**src/rtl/breath_pwm_pkg.sv**
```systemverilog
// Shared constants and timing helper for the breathing-PWM LED blocks.
// The sequencer and benches use ramp_clocks to predict the STT cadence.
package breath_pkg;

   localparam int DEF_PWM_BITS = 8;
   localparam int DEF_PRESCALE = 1;
   localparam int DEF_DWELL    = 4;

   // Clocks per full ramp: prescale * period ticks * dwell periods * level count.
   function automatic longint ramp_clocks(input int bits, input int pre, input int dwell);
      longint levels;
      levels = longint'(1) << bits;
      return longint'(pre) * levels * longint'(dwell) * levels;
   endfunction

endpackage

```
**src/rtl/breath_pwm_if.sv**
```systemverilog
// Link between the colour sequencer (master) and one breathing-PWM slot (slave).
interface breath_pwm_if;

   logic DIR;
   logic STT;
   logic PWM_OUT;

   modport master (output DIR, input STT, input PWM_OUT);
   modport slave  (input DIR, output STT, output PWM_OUT);

endinterface

```
**src/rtl/breath_pwm_tick_div.sv**
```systemverilog
// Clock-enable divider: tick is high one cycle out of every PRESCALE.
module tick_div #(
   parameter int PRESCALE = 1
) (
   input  logic CLK,
   input  logic RST_N,
   output logic tick
);

   logic [15:0] r_pc;

   assign tick = (r_pc == 16'(PRESCALE - 1));

   always_ff @(posedge CLK) begin
      if (!RST_N) begin
         r_pc <= '0;
      end else if (tick) begin
         r_pc <= '0;
      end else begin
         r_pc <= r_pc + 16'd1;
      end
   end

endmodule

```
**src/rtl/breath_pwm.sv**
```systemverilog
// Breathing-PWM generator: fixed-frequency PWM whose duty ramps through every
// level, with a one-cycle STT strobe at the end of each complete ramp.
module breath_pwm
   import breath_pkg::*;
#(
   parameter int PWM_BITS   = DEF_PWM_BITS,
   parameter int PRESCALE   = DEF_PRESCALE,
   parameter int DWELL      = DEF_DWELL,
   parameter int ACTIVE_LOW = 1
) (
   input  logic         CLK,
   input  logic         RST_N,
   breath_pwm_if.slave  bus
);

   localparam logic [PWM_BITS-1:0] LMAX = '1;
   localparam logic                OFF  = (ACTIVE_LOW != 0);

   logic [PWM_BITS-1:0] r_cnt;
   logic [15:0]         r_dwell;
   logic [PWM_BITS-1:0] r_level;
   logic                r_dir;
   logic                r_stt;
   logic                r_pwm;

   logic                w_tick;
   logic                w_pend;
   logic                w_dend;
   logic [PWM_BITS-1:0] w_bright;
   logic                w_on;

   tick_div #(
      .PRESCALE (PRESCALE)
   ) u_tick_div (
      .CLK   (CLK),
      .RST_N (RST_N),
      .tick  (w_tick)
   );

   assign w_pend = w_tick && (r_cnt == LMAX);
   assign w_dend = w_pend && (r_dwell == 16'(DWELL - 1));

   // r_dir and r_level only move at pend, so bright is stable within a period.
   assign w_bright = r_dir ? r_level : (LMAX - r_level);
   assign w_on     = (r_cnt < w_bright);

   always_ff @(posedge CLK) begin
      if (!RST_N) begin
         r_cnt   <= '0;
         r_dwell <= '0;
         r_level <= '0;
         r_dir   <= bus.DIR;
         r_stt   <= 1'b0;
         r_pwm   <= OFF;
      end else begin
         if (w_tick) begin
            r_cnt <= r_cnt + 1'b1;
         end
         if (w_pend) begin
            r_dir   <= bus.DIR;
            r_dwell <= w_dend ? 16'd0 : (r_dwell + 16'd1);
         end
         if (w_dend) begin
            r_level <= r_level + 1'b1;
         end
         r_stt <= w_dend && (r_level == LMAX);
         r_pwm <= w_on ^ OFF;
      end
   end

   assign bus.STT     = r_stt;
   assign bus.PWM_OUT = r_pwm;

endmodule

```
**src/flat_wrapper.sv**
```systemverilog
// flat-port wrapper written by rule: the top's interface ports become plain ports
module breath_pwm_flat import breath_pkg::*;
#(
   parameter int PWM_BITS   = DEF_PWM_BITS,
   parameter int PRESCALE   = DEF_PRESCALE,
   parameter int DWELL      = DEF_DWELL,
   parameter int ACTIVE_LOW = 1
)
  (CLK, RST_N, bus_DIR, bus_STT, bus_PWM_OUT);
  breath_pwm_if bus_i ();
  input  logic CLK;
  input  logic RST_N;
  input wire logic [$bits(bus_i.DIR)-1:0] bus_DIR;
  output wire logic [$bits(bus_i.STT)-1:0] bus_STT;
  output wire logic [$bits(bus_i.PWM_OUT)-1:0] bus_PWM_OUT;
  assign bus_i.DIR = bus_DIR;
  assign bus_STT = bus_i.STT;
  assign bus_PWM_OUT = bus_i.PWM_OUT;
  breath_pwm #(.PWM_BITS(PWM_BITS), .PRESCALE(PRESCALE), .DWELL(DWELL), .ACTIVE_LOW(ACTIVE_LOW)) u_core (.CLK(CLK), .RST_N(RST_N), .bus(bus_i));
endmodule
```
**config.mk**
```make
export PLATFORM = asap7
export DESIGN_NAME = breath_pwm_flat
export DESIGN_NICKNAME = d
export VERILOG_FILES = /design/src/rtl/breath_pwm_pkg.sv /design/src/rtl/breath_pwm_if.sv /design/src/rtl/breath_pwm_tick_div.sv /design/src/rtl/breath_pwm.sv /design/src/flat_wrapper.sv
export SDC_FILE = /design/constraint.sdc
export NUM_CORES = 1
export LEC_CHECK = 0
export BUFFER_PORTS_ARGS = -buffer_cell BUFx2_ASAP7_75t_R
export CORE_MARGIN = 1.5
export CORE_UTILIZATION = 55
export CORNER = BC
export CTS_BUF_LIST = BUFx4_ASAP7_75t_R BUFx8_ASAP7_75t_R BUFx16f_ASAP7_75t_R
export DETAILED_ROUTE_END_ITERATION = 6
export GPL_TIMING_DRIVEN = 0
export PLACE_DENSITY = 0.8
export REMOVE_ABC_BUFFERS = 1
export SYNTH_ARGS = -nofsm -noshare
export SYNTH_HDL_FRONTEND = slang
export SYNTH_SLANG_ARGS = --single-unit
```
**constraint.sdc**
```tcl
# times in ps, capacitances in fF
create_clock -name CLK -period 200 [get_ports CLK]
set_input_delay 0 -clock CLK [delete_from_list [all_inputs] [get_ports CLK]]
set_output_delay 0 -clock CLK [all_outputs]
set_load 0.5 [all_outputs]
```
# Word-level counts from Yosys, hierarchy flattened
# Index checks and enable logic that the tools add are counted.
# totals
ff_bits	51
word_cells	28
# op_classes
addsub	5
n_lt_le_gt_ge	1
eq_ne	4
n_mux	4
n_bitwise	2
n_reduce_logical	5
# op_table
cell	n
$add 16x1->16 const B	2
$add 8x1->8 const B	2
$eq 16x2->1 const B	1
$eq 8x8->1 const B	2
$logic_not 16->1	1
$mux 16	1
$lt 8x8->1	1
$mux 8	1
$sub 8x8->8 const A	1
$logic_and 1x1->1	3
$mux 1	2
$ne 2x1->1 const B	1
$not 1->1	2
$reduce_or 2->1	1

# Logic depth before layout (Yosys ltp)
# Gate-level depths: netlist (run 1).
# depth
ltp_word	4
depth_mapped	7

# Hierarchy
# Synthesis (run 1) repeated with hierarchy kept, for this count alone.
# unflattened
cells_unflattened	291
area_unflattened_um2	38.943
# modules_own_cells
module	instances	cells_each	area_each_um2
breath_pwm	1	220	28.825
tick_div	1	71	10.119

# Worst setup path before layout (run 1)
# OpenSTA, ideal clock, no wires.
# synth_path
path_type	reg-to-reg
startpoint	register u_core.u_tick_div.r_pc[0]
endpoint	register u_core.u_tick_div.r_pc[15]
setup_time_ps	14.9
t_arrival_ps	210.4
path_slack_ps	-25.3
path_stages_with_launch	6
n_path_buf	0
cell_sequence	DFFHQNx1 OR4x2 OR5x2 OR5x1 XOR2x2 AND2x4
# synth_between
elab_chain_len	2
word_cells_on_any_way	3
classes_between	add/sub: 1; reduce/logical: 2
# synth_rtl
element	line	source
start: declaration	breath_pwm_tick_div.sv:10	logic [15:0] r_pc;
start signal: assignment	breath_pwm_tick_div.sv:20	r_pc <= r_pc + 16'd1;
parallel branches: the longest is 2 deep, another holds $add 16x1->16	n/a	
# Parallel ways; which one is timed is not known.
# A chain may end at the register's enable or synchronous reset.

# Worst setup path after layout (run 1)
# layout_path
startpoint	register u_core.u_tick_div.r_pc[1]
endpoint	register u_core.r_level[5]
# layout_between
elab_chain_len	3
# layout_rtl
element	line	source
$logic_not 16->1	breath_pwm_tick_div.sv:12	assign tick = (r_pc == 16'(PRESCALE - 1));
$logic_and 1x1->1	breath_pwm.sv:40	assign w_pend = w_tick && (r_cnt == LMAX);
$logic_and 1x1->1	breath_pwm.sv:41	assign w_dend = w_pend && (r_dwell == 16'(DWELL - 1));
end signal: assignment	breath_pwm.sv:64	r_level <= r_level + 1'b1;
end: declaration	breath_pwm.sv:21	logic [PWM_BITS-1:0] r_level;
# No other way between the ends.

==> implementation parameters, run 1 <==
Parameter                              Value

Timing
  Achievable Freq ... 4868 MHz
  Final-report setup violation count ... 10
  Number of hold violations in the final report ... 0
  Worst slew margin ... 0.7123
  Setup_tns ... -34.63 ps
  Final Cycle Share ... 1.027
  Minimum clock period ... 205.4 ps
  Total count of max-transition violations in the final report ... 0
  Transition at the pin with the smallest max-transition slack ... about 90 ps
  Largest clock skew in the final design ... 3.886 ps
  Fin Hold WS ... about 3.8 ps
  Worst Slack Setup Final ... -5.414 ps
  Unrepaired setup endpoints after global routing ... true

Yosys
  Instance count of the mapped netlist ... between 200 and 300
  Synth top area cells ... DFFHQNx1_ASAP7_75t_R 38%, AND3x1_ASAP7_75t_R 7.2%, XNOR2x2_ASAP7_75t_R 6.2%
  Seq cells post-synth ... 51
  Most area-hungry cell type in the Yosys netlist ... DFFHQNx1_ASAP7_75t_R
  Post-synthesis share of cell area spent on xor and xnor gates ... 0.09098
  Post-synthesis share of cell area spent on and, or, nand and nor gates ... 0.3398
  Mean instance size in the synthesized netlist ... 0.1347 sq um
  Distinct cell type count after synthesis ... 35
  Adder and majority gate portion of the synthesized area ... 0
  Synthesized cell area ... 38.78 sq um
  Ys Warns ... 1
  Async set-reset flop share out of synthesis ... 0
  Largest family of logic cells by synthesized area ... simple AND/OR/NAND/NOR gates
  Proportion of netlist area held by the largest area contributor ... 0.3835
  Top cell types by occurrence after synthesis ... 51 x DFFHQNx1_ASAP7_75t_R, 32 x AND3x1_ASAP7_75t_R, 26 x INVx1_ASAP7_75t_R, 17 x AND2x2_ASAP7_75t_R, 16 x NAND2x1_ASAP7_75t_R
  Flip-flop cell with the highest count after synthesis ... DFFHQNx1_ASAP7_75t_R
  Sequential cell area fraction in the yosys report ... 0.3835
  Dominant cell by count in the synthesized netlist ... DFFHQNx1_ASAP7_75t_R
  Compound-Gate Fraction of Synth Area ... 0.1402

Critical path
  Setup CP Type ... reg2reg
  Internal reg-to-reg setup slack ... -5 ps
  WP data required ... 243 ps
  Max FO, Critical Path ... 7
  Gate family responsible for the most delay along the worst path ... simple AND/OR/NAND/NOR gates
  Startpoint kind of the worst setup timing path ... flop
  Sum of buffers and inverters on the critical path ... 2
  Maximum cell stage delay along the critical path ... 48 ps
  Endpoint arrival time on the critical path ... 248 ps
  Cell repeated most along the worst path ... AND4x2_ASAP7_75t_R
  CP endpoint kind ... flop
  CP Cell Sequence ... AND4x2, AND4x2, BUFx6f, AND5x2, BUFx3, AOI211x1, OR2x2
  Worst path slowest cell ... DFFHQNx1_ASAP7_75t_R

Floorplanning
  Number of placement rows ... 30
  Die area ... 129.9 sq um
  Chip Height ... 11.40 um
  Horizontal die dimension ... 11.40 um
  Area of the placeable core ... 67.80 sq um
  Initial core utilization ... 0.5720
  I/O pins ... 5

Detailed routing
  First-iteration detailed-routing DRC count ... 74
  DRC violations left ... 0
  Vias ... 2,722
  Total Routed Length ... around 640 um
  Count of nets left with antenna violations after detail routing ... 0
  Per-cell routed wire length ... around 1.7 um
  Routed via count divided by cell count ... ~7.0
  DR pass1 iterations ... 4

Global route
  Global-route wire length before repair ... 1.036 mm
  M2 Usage GRT ... 0.1334
  M4 track demand over resource in global routing ... 0.01429
  GRT Max-Usage Layer ... M2
  M3 Resource Use GR ... 0.1306
  Overall Global Routing Usage ... 0.06086
  Vias in the first global route ... 2,422
  Maximum number of pins on one net before global-route repair ... 34
  Total gr overflow ... 0

CTS
  Cell at the root of the clock tree ... BUFx4_ASAP7_75t_R
  Maximum clock path buffer count ... 2
  CTS buffer count ... 5
  Clock-pin slew on the worst setup and hold paths ... 20 ps
  Clock latency reported for the late side of the worst-skew pair ... 44 ps
  Total clock sinks ... 51
  Clock tree from TritonCTS ... built
  H-tree depth reported by CTS ... 2

Power and ir drop
  Ratio of total power to cell area ... 14,250 mW/mm^2
  Worst-case vdd ir drop ... 3.638 mV
  Leakage power of the design ... 0.03130 uW

Finish
  Number of nets in the layout ... 330
  Fraction of layout cells with a size suffix above 1 ... 0.3884
  Antenna fix cells ... 0
  Number of fill cells ... 335
  Synth-to-Final Area Change ... 14.77%

Placement
  Final Wtd Congestion ... about 0.54
  IO buf count ... 4
  Detailed Place HPWL ... approximately 410 um

Min path
  Hold WC Path Type ... in2reg

Run
  Max-cap viol count ... 0

Status
  Failing checks ... negative setup slack
  Status ... finished with violations
-- cell usage in the layout, fill, tap and decap left out, drive strengths merged --
cell,Yosys,layout
AND2,19,19
AND3,32,32
AND4,16,16
AND5,7,7
AO21,7,7
AO22,1,1
AO221,6,6
AO222,1,1
AO32,1,1
AOI21,7,7
AOI211,2,2
BUF,8,46
DFFHQN,51,51
INV,26,27
NAND2,16,16
NAND3,1,1
NOR2,13,13
NOR3,3,3
OA21,6,6
OA211,6,6
OAI21,9,9
OR2,10,10
OR3,10,10
OR4,6,6
OR5,2,2
XNOR2,15,15
XOR2,7,7
-- worst paths after layout --
kind	endpoint	depth (start not counted)	startpoint
setup / recovery	u_core.r_level[5]	7	u_core.u_tick_div.r_pc[1]
hold / removal	u_core.r_dir	5	bus_DIR
hold reg to reg	u_core.r_dwell[11]	1	u_core.r_dwell[11]
setup reg to reg	u_core.r_level[5]	7	u_core.u_tick_div.r_pc[1]
-- layout make-up --
cell class              count  area, sq um  share of cell area
inverters                  26        1.137             0.02555
flip-flops and latches     51        14.93              0.3354
clock buffers               6       0.6853             0.01539
well taps                  60        1.750             0.03931
clock inverters             1      0.05832            0.001310
multi-input cells         203        22.38              0.5028
repair buffers             40        3.572             0.08025
-- metal layers --
metal,vias to the layer above,routed length [um]
M7,-,0
M6,0,0
M5,0,12
M4,13,46
M3,136,337
M2,1479,247
M1,1094,-
-- per-stage QoR --
| stage | worst slack (ps) | cells | utilization | cell area, sq um | total power (uW) |
|---|---|---|---|---|---|
| finish | -5.414 | 387 | 0.6566 | 44.51 | 634.2 |
| global route | -8.539 | 387 | 0.6566 | 44.51 | 645.7 |
| CTS | -7.731 | 370 | 0.6320 | 42.85 | 634.2 |
| detailed placement | -36.05 | 344 | 0.5929 | 40.20 | 443.5 |
| global placement | -35.37 | 344 | 0.5929 | 40.20 | 443.1 |
| floorplan | -25.38 | 280 | - | 38.16 | 435.6 |
-- power by group --
group / switching (uW) / internal, uW
Sequential: 5.59 / 385
Combinational: 17.6 / 21.7
Clock: 119 / 84.6
-- sequential cells by signal, summed over array words and instances, names as in the netlist --
name and count:
u_core.r_level 8, u_core.r_dwell 16, u_core.bus.PWM_OUT 1, u_core.r_cnt 8, u_core.bus.STT 1, u_core.u_tick_div.r_pc 16, u_core.r_dir 1
-- timing repair --
item,in CTS,in global routing
hold buffers,3,0
pin swaps,11,11
gates resized for setup,4,6
cloned,0,0
setup endpoints to repair,36,20
setup buffers,16,17
hold endpoints to repair,8,0
-- cells by family (layout without fill, tap and decap cells) --
group,count (synthesis),in the layout
AOI/OAI and AO/OA,46,46
DFF,51,51
xor gates and xnor gates,22,22
and+or+nand+nor,135,135
buffers and inverters,34,73
-- tightest hold or removal path, cell delays in order --
cell,delay (ps)
BUFx2_ASAP7_75t_R,10
BUFx2_ASAP7_75t_R,12
BUFx2_ASAP7_75t_R,12
OA21x2_ASAP7_75t_R,11
AO21x1_ASAP7_75t_R,12
Note: power is estimated with default switching activity, not from simulation.
==> run 2: changes to the inputs <==
- CORE_MARGIN: 1.5 -> 2
- HOLD_SLACK_MARGIN: default -> 8.0
==> implementation parameters, run 2 (same netlist as run 1, synthesis figures left out) <==
Parameter                              Value

CTS
  Maximum clock path buffer count ... 2 (unchanged)
  Total clock sinks ... 51 (unchanged)
  Cell at the root of the clock tree ... BUFx4_ASAP7_75t_R (unchanged)
  Clock-pin slew on the worst setup and hold paths ... 23 ps (was 20 ps)
  Clock latency reported for the late side of the worst-skew pair ... 45 ps (was 44 ps)
  CTS buffer count ... 5 (unchanged)
  Clock tree from TritonCTS ... built (unchanged)
  H-tree depth reported by CTS ... 2 (unchanged)

Critical path
  Startpoint kind of the worst setup timing path ... flop (unchanged)
  Setup CP Type ... reg2reg (unchanged)
  Internal reg-to-reg setup slack ... -5 ps (about the same)
  Endpoint arrival time on the critical path ... 243 ps (was 248 ps)
  Maximum cell stage delay along the critical path ... 45 ps (was 48 ps)
  CP Cell Sequence ... OR4x1, OR5x2, OR3x4, XOR2x2, AND2x4 (was AND4x2, AND4x2, BUFx6f, AND5x2, BUFx3, AOI211x1, OR2x2)
  Gate family responsible for the most delay along the worst path ... simple AND/OR/NAND/NOR gates (unchanged)
  Worst path slowest cell ... DFFHQNx1_ASAP7_75t_R (unchanged)
  R2R depth ... 5 (was 7)
  Stages on the worst setup path ... 5 (was 7)
  Sum of buffers and inverters on the critical path ... 0 (was 2)
  CP endpoint kind ... flop (unchanged)
  WP data required ... 239 ps (was 243 ps)
  Max FO, Critical Path ... 4 (was 7)

Finish
  Most frequent standard cell in the layout excluding fill and tap cells ... DFFHQNx1_ASAP7_75t_R (unchanged)
  Final cell count without fillers ... 394 (was 387)
  Synth-to-Final Area Change ... 17.63% (was 14.77%)
  Number of fill cells ... 329 (was 335)
  Antenna fix cells ... 0 (unchanged)
  Number of nets in the layout ... 336 (was 330)
  Finished layout cell area ... 45.62 sq um (was 44.51 sq um)
  Most used cells in the layout excluding fill and tap cells ... 43 x DFFHQNx1_ASAP7_75t_R, 32 x BUFx3_ASAP7_75t_R, 30 x AND3x1_ASAP7_75t_R (was 47 x DFFHQNx1_ASAP7_75t_R, 30 x AND3x1_ASAP7_75t_R, 30 x BUFx3_ASAP7_75t_R)
  Fraction of layout cells with a size suffix above 1 ... 0.4072 (was 0.3884)
  Largest registers ... u_core.r_dwell x16, u_core.u_tick_div.r_pc x16 (unchanged)

Status
  Status ... finished with violations (unchanged)
  Failing checks ... negative setup slack (unchanged)

Power and ir drop
  Worst-case vdd ir drop ... 5.328 mV (was 3.638 mV)
  Power consumption ... 682.8 uW (was 634.2 uW)
  Ratio of total power to cell area ... 14,970 mW/mm^2 (was 14,250 mW/mm^2)
  Leakage power of the design ... 0.03230 uW (was 0.03130 uW)
  Share of power burned in combinational logic ... 0.060 (was 0.062)
  Share of total power in the clock network ... 0.368 (was 0.322)
  Int Pwr ... 520.6 uW (was 491.6 uW)
  Psw ... 162.2 uW (was 142.6 uW)
  Switching power share of the total ... 0.2375 (was 0.2248)
  Fraction of power consumed by sequential logic ... 0.572 (was 0.616)

Global route
  Vias in the first global route ... 2,537 (was 2,422)
  Maximum number of pins on one net before global-route repair ... 34 (unchanged)
  Total gr overflow ... 0 (unchanged)
  Global-route wire length before repair ... 1.081 mm (was 1.036 mm)
  Overall Global Routing Usage ... 0.05183 (was 0.06086)

Placement
  Setup slack after placement ... -36.50 ps (was -36.05 ps)
  Cell area after placement ... 40.20 sq um (unchanged)
  IO buf count ... 4 (unchanged)
  Total placed cells including tap cells ... 344 (unchanged)
  Detailed Place HPWL ... 411.7 um (was 414.9 um)
  Final Wtd Congestion ... 0.5486 (was 0.5424)

Detailed routing
  First-iteration detailed-routing DRC count ... 93 (was 74)
  Routed via count divided by cell count ... 7.023 (was 7.034)
  DR pass1 iterations ... 4 (unchanged)
  Vias ... 2,767 (was 2,722)
  M4 Routed Length ... 48 um (was 46 um)
  Per-cell routed wire length ... 1.736 um (was 1.661 um)
  Total Routed Length ... 684 um (was 643 um)
  Wl on M2 ... 256 um (was 247 um)
  M3 WL post-DR ... 364 um (was 337 um)
  DRC violations left ... 0 (unchanged)
  Count of nets left with antenna violations after detail routing ... 0 (unchanged)

Floorplanning
  Die area ... 153.7 sq um (was 129.9 sq um)
  Initial core utilization ... 0.5758 (was 0.5720)
  Area of the placeable core ... 67.36 sq um (was 67.80 sq um)
  I/O pins ... 5 (unchanged)
  Horizontal die dimension ... 12.40 um (was 11.40 um)
  Number of placement rows ... 30 (unchanged)
  Chip Height ... 12.40 um (was 11.40 um)

Timing
  Total count of max-transition violations in the final report ... 0 (unchanged)
  Largest clock skew in the final design ... 3.906 ps (was 3.886 ps)
  Final-report setup violation count ... 2 (was 10)
  Minimum clock period ... 204.6 ps (was 205.4 ps)
  Worst Slack Setup Final ... -4.567 ps (was -5.414 ps)
  Final Cycle Share ... 1.023 (was 1.027)
  Fin Hold WS ... 15.82 ps (was 3.767 ps)
  Worst slew margin ... 0.7132 (was 0.7123)
  Transition at the pin with the smallest max-transition slack ... 91.76 ps (was 92.07 ps)
  Unrepaired setup endpoints after global routing ... true (unchanged)
  Number of hold violations in the final report ... 0 (unchanged)
  Achievable Freq ... 4888 MHz (was 4868 MHz)

Min path
  Worst hold path cell count ... 6 (was 5)
  Hold WC Path Type ... in2reg (unchanged)

Run
  Max-cap viol count ... 0 (unchanged)
==> run 2: power groups by stage <==
| stage | Clock [uW] | Sequential (uW) | Combinational (uW) |
|---|---|---|---|
| final | 251 | 391 | 40.8 |
| after global routing | 264 | 391 | 42.8 |
| after CTS | 252 | 390 | 40.3 |
| after detailed placement | 0 | 406 | 37.5 |
| after global placement | 0 | 406 | 37.1 |
| after floorplan | 0 | 405 | 30.3 |
==> run 2: worst min-delay path: cells and delay by family <==
family | cells | cell delay [ps]
AO/OA/AOI/OAI | 2 | 24
buffers and inverters | 4 | 47
==> run 2: area by class of cell <==
type,instances,area (sq um),area share
Timing Repair Buffer,44,3.820,0.08373
Inverter,26,1.137,0.02493
Clock buffer,6,0.8311,0.01822
Multi-Input combinational cell,205,22.70,0.4976
Clock inverter,2,0.3937,0.008629
Sequential cell,51,14.99,0.3285
Tap cell,60,1.750,0.03835
==> run 2: per-stage QoR <==
stage | TNS [ps] | util
5_1_grt | -17.06 | 0.6773
2_1_floorplan | -208.4 | -
6_report | -8.989 | 0.6773
3_5_place_dp | -599.6 | 0.5968
3_3_place_gp | -564.4 | 0.5968
4_1_cts | -6.992 | 0.6550
==> run 2: final timing paths <==
path | from | endpoint
worst max register to register | u_core.u_tick_div.r_pc[4] | u_core.u_tick_div.r_pc[13]
worst max-delay path | u_core.u_tick_div.r_pc[4] | u_core.u_tick_div.r_pc[13]
worst min-delay path | bus_DIR | u_core.r_dir
worst min register to register | u_core.r_level[2] | u_core.r_level[2]
==> run 2: metal layers <==
| metal | up-vias | share of wire | global-route usage |
|---|---|---|---|
| M7 | - | 0 | 0 |
| M6 | 0 | 0 | 0 |
| M5 | 0 | 0.022 | 0.01314 |
| M4 | 18 | 0.070 | 0.01282 |
| M3 | 123 | 0.53 | 0.1116 |
| M2 | 1514 | 0.37 | 0.1123 |
| M1 | 1112 | - | - |
==> run 2: timing repair <==
item / 4_1_cts / 5_1_grt
gates resized for setup: 7 / 8
setup endpoints to repair: 36 / 15
pin swaps: 9 / 9
hold buffers: 6 / 0
gates cloned: 1 / 1
setup buffers: 21 / 13
hold endpoints to repair: 23 / 0
==> run 3: changes to the inputs <==
- CELL_PAD_IN_SITES_DETAIL_PLACEMENT: default -> 1
- CELL_PAD_IN_SITES_GLOBAL_PLACEMENT: default -> 1
- CORE_UTILIZATION: 55 -> 30
- PLACE_DENSITY: 0.8 -> 0.6
==> implementation parameters, run 3 (same netlist as run 1, synthesis figures left out) <==
Parameter                              Value

Placement
  Setup slack after placement ... -39.55 ps (was -36.50 ps)
  IO buf count ... 4 (unchanged)
  Detailed Place HPWL ... 481.5 um (was 411.7 um)
  Final Wtd Congestion ... 0.5408 (was 0.5486)

Power and ir drop
  Ratio of total power to cell area ... 14,080 mW/mm^2 (was 14,970 mW/mm^2)
  Leakage power of the design ... 0.03175 uW (was 0.03230 uW)
  Worst-case vdd ir drop ... 6.158 mV (was 5.328 mV)
  Power consumption ... 643.1 uW (was 682.8 uW)

Floorplanning
  I/O pins ... 5 (unchanged)
  Number of placement rows ... 41 (was 30)
  Chip Height ... 15.37 um (was 12.40 um)
  Area of the placeable core ... 124.9 sq um (was 67.36 sq um)
  Initial core utilization ... 0.3104 (was 0.5758)
  Die area ... 236.2 sq um (was 153.7 sq um)
  Horizontal die dimension ... 15.37 um (was 12.40 um)

Detailed routing
  Count of nets left with antenna violations after detail routing ... 0 (unchanged)
  Routed via count divided by cell count ... 6.443 (was 7.023)
  Per-cell routed wire length ... 1.783 um (was 1.736 um)
  Total Routed Length ... 733 um (was 684 um)
  First-iteration detailed-routing DRC count ... 71 (was 93)
  DRC violations left ... 0 (unchanged)
  Vias ... 2,648 (was 2,767)
  DR pass1 iterations ... 4 (unchanged)

Finish
  Area of combinational cells with multiple inputs ... 22.92 sq um (was 22.70 sq um)
  Most used cells in the layout excluding fill and tap cells ... 44 x DFFHQNx1_ASAP7_75t_R, 29 x BUFx3_ASAP7_75t_R, 26 x INVx1_ASAP7_75t_R, 26 x AND3x1_ASAP7_75t_R, 17 x AND2x2_ASAP7_75t_R (was 43 x DFFHQNx1_ASAP7_75t_R, 32 x BUFx3_ASAP7_75t_R, 30 x AND3x1_ASAP7_75t_R)
  Antenna fix cells ... 0 (unchanged)
  Number of fill cells ... 724 (was 329)
  Most frequent standard cell in the layout excluding fill and tap cells ... DFFHQNx1_ASAP7_75t_R (unchanged)
  Seq. cell area ... 14.97 sq um (was 14.99 sq um)
  Fraction of layout cells with a size suffix above 1 ... 0.4225 (was 0.4072)
  Synth-to-Final Area Change ... 17.78% (was 17.63%)
  Largest registers ... u_core.r_dwell x16, u_core.u_tick_div.r_pc x16 (unchanged)
  Number of nets in the layout ... 331 (was 336)

CTS
  Cell at the root of the clock tree ... BUFx4_ASAP7_75t_R (unchanged)
  Clock-pin slew on the worst setup and hold paths ... 21 ps (was 23 ps)
  Total clock sinks ... 51 (unchanged)
  H-tree depth reported by CTS ... 2 (unchanged)
  Maximum clock path buffer count ... 2 (unchanged)
  Clock tree from TritonCTS ... built (unchanged)
  Clock latency reported for the late side of the worst-skew pair ... 45 ps (about the same)
  CTS buffer count ... 5 (unchanged)

Critical path
  Endpoint arrival time on the critical path ... 244 ps (was 243 ps)
  Sum of buffers and inverters on the critical path ... 0 (unchanged)
  CP endpoint kind ... flop (unchanged)
  Maximum cell stage delay along the critical path ... 46 ps (was 45 ps)
  WP data required ... 238 ps (was 239 ps)
  Worst path slowest cell ... DFFHQNx2_ASAP7_75t_R (was DFFHQNx1_ASAP7_75t_R)
  Gate family responsible for the most delay along the worst path ... simple AND/OR/NAND/NOR gates (unchanged)
  Internal reg-to-reg setup slack ... -6 ps (was -5 ps)
  Startpoint kind of the worst setup timing path ... flop (unchanged)
  Setup CP Type ... reg2reg (unchanged)
  Max FO, Critical Path ... 6 (was 4)
  CP Cell Sequence ... OR4x2, OR5x2, OR3x4, XOR2x2, AND2x4 (was OR4x1, OR5x2, OR3x4, XOR2x2, AND2x4)

Run
  Max-cap viol count ... 0 (unchanged)

Timing
  Transition at the pin with the smallest max-transition slack ... 86.97 ps (was 91.76 ps)
  Total count of max-transition violations in the final report ... 0 (unchanged)
  Unrepaired setup endpoints after global routing ... true (unchanged)
  Achievable Freq ... 4863 MHz (was 4888 MHz)
  Final-report setup violation count ... 2 (unchanged)
  Minimum clock period ... 205.6 ps (was 204.6 ps)
  Number of hold violations in the final report ... 0 (unchanged)
  Final Cycle Share ... 1.028 (was 1.023)
  Largest clock skew in the final design ... 3.253 ps (was 3.906 ps)
  Worst Slack Setup Final ... -5.614 ps (was -4.567 ps)
  Worst slew margin ... 0.7282 (was 0.7132)

Global route
  Overall Global Routing Usage ... 0.03929 (was 0.05183)
  Vias in the first global route ... 2,530 (was 2,537)
  Global-route wire length before repair ... 1.191 mm (was 1.081 mm)
  Total gr overflow ... 0 (unchanged)
  Maximum number of pins on one net before global-route repair ... 34 (unchanged)

Status
  Failing checks ... negative setup slack (unchanged)
  Status ... finished with violations (unchanged)

Min path
  Hold WC Path Type ... in2reg (unchanged)
run 3: cell types whose count changed in the layout (fill, tap and decap cells not counted), sizes merged:
cell / before / now
BUF: 50 / 47
CKINVDC: 1 / 0
NAND3: 2 / 1
run 3: stage by stage:
| stage | area, sq um | setup TNS [ps] | cells | util | hold slack [ps] |
|---|---|---|---|---|---|
| floorplan | 38.16 | -208.4 | 280 | - | -1.249 |
| global placement | 40.84 | -689.5 | 366 | 0.3269 | 24.44 |
| detailed placement | 40.84 | -699.9 | 366 | 0.3269 | 24.81 |
| CTS | 44.96 | -26.53 | 408 | 0.3599 | 8.043 |
| global route | 45.68 | -23.06 | 411 | 0.3656 | 11.24 |
| finish | 45.68 | -8.182 | 411 | 0.3656 | 9.265 |
run 3: layout make-up:
cell class              count  share of cell area
multi-input cells         204              0.5018
flip-flops and latches     51              0.3278
repair buffers             40             0.07628
well taps                  82             0.05235
inverters                  26             0.02490
clock buffers               7             0.01564
clock inverters             1            0.001277
run 3: worst reg2reg max path: stages, from the launching register on:
cell and delay [ps]:
DFFHQNx2_ASAP7_75t_R 46, OR4x2_ASAP7_75t_R 39, OR5x2_ASAP7_75t_R 39, OR3x4_ASAP7_75t_R 36, XOR2x2_ASAP7_75t_R 26, AND2x4_ASAP7_75t_R 13
run 3: power breakdown:
part / switching, uW / total [uW] / leakage (uW) / internal (uW)
registers: 5.52 / 391 / 0.00869 / 385
clock network: 126 / 212 / 0.000565 / 85.7
logic: 18.3 / 40.8 / 0.0225 / 22.4
run 3: final timing paths:
path                             startpoint                    endpoint  cells past startpoint
hold / removal                        RST_N          u_core.r_dwell[11]                      4
setup reg to reg  u_core.u_tick_div.r_pc[1]  u_core.u_tick_div.r_pc[13]                      5
setup / recovery  u_core.u_tick_div.r_pc[1]  u_core.u_tick_div.r_pc[13]                      5
hold reg to reg          u_core.r_dwell[11]          u_core.r_dwell[11]                      1
run 3: repair_timing:
item	4_1_cts	5_1_grt
gates cloned	1	0
hold endpoints to repair	23	0
setup buffers	28	3
gates resized for setup	12	11
endpoints found under the setup margin	38	24
hold buffers	5	0
pin swaps	15	9
run 3: layer usage:
layer	share of wire	vias to the layer above	routed length (um)	global-route usage
M1	-	1099	-	-
M2	0.43	1471	316	0.08594
M3	0.50	67	369	0.08012
M4	0.044	11	32	0.01236
M5	0.019	0	14	0.01208
M6	0	0	0	0
M7	0	-	0	0
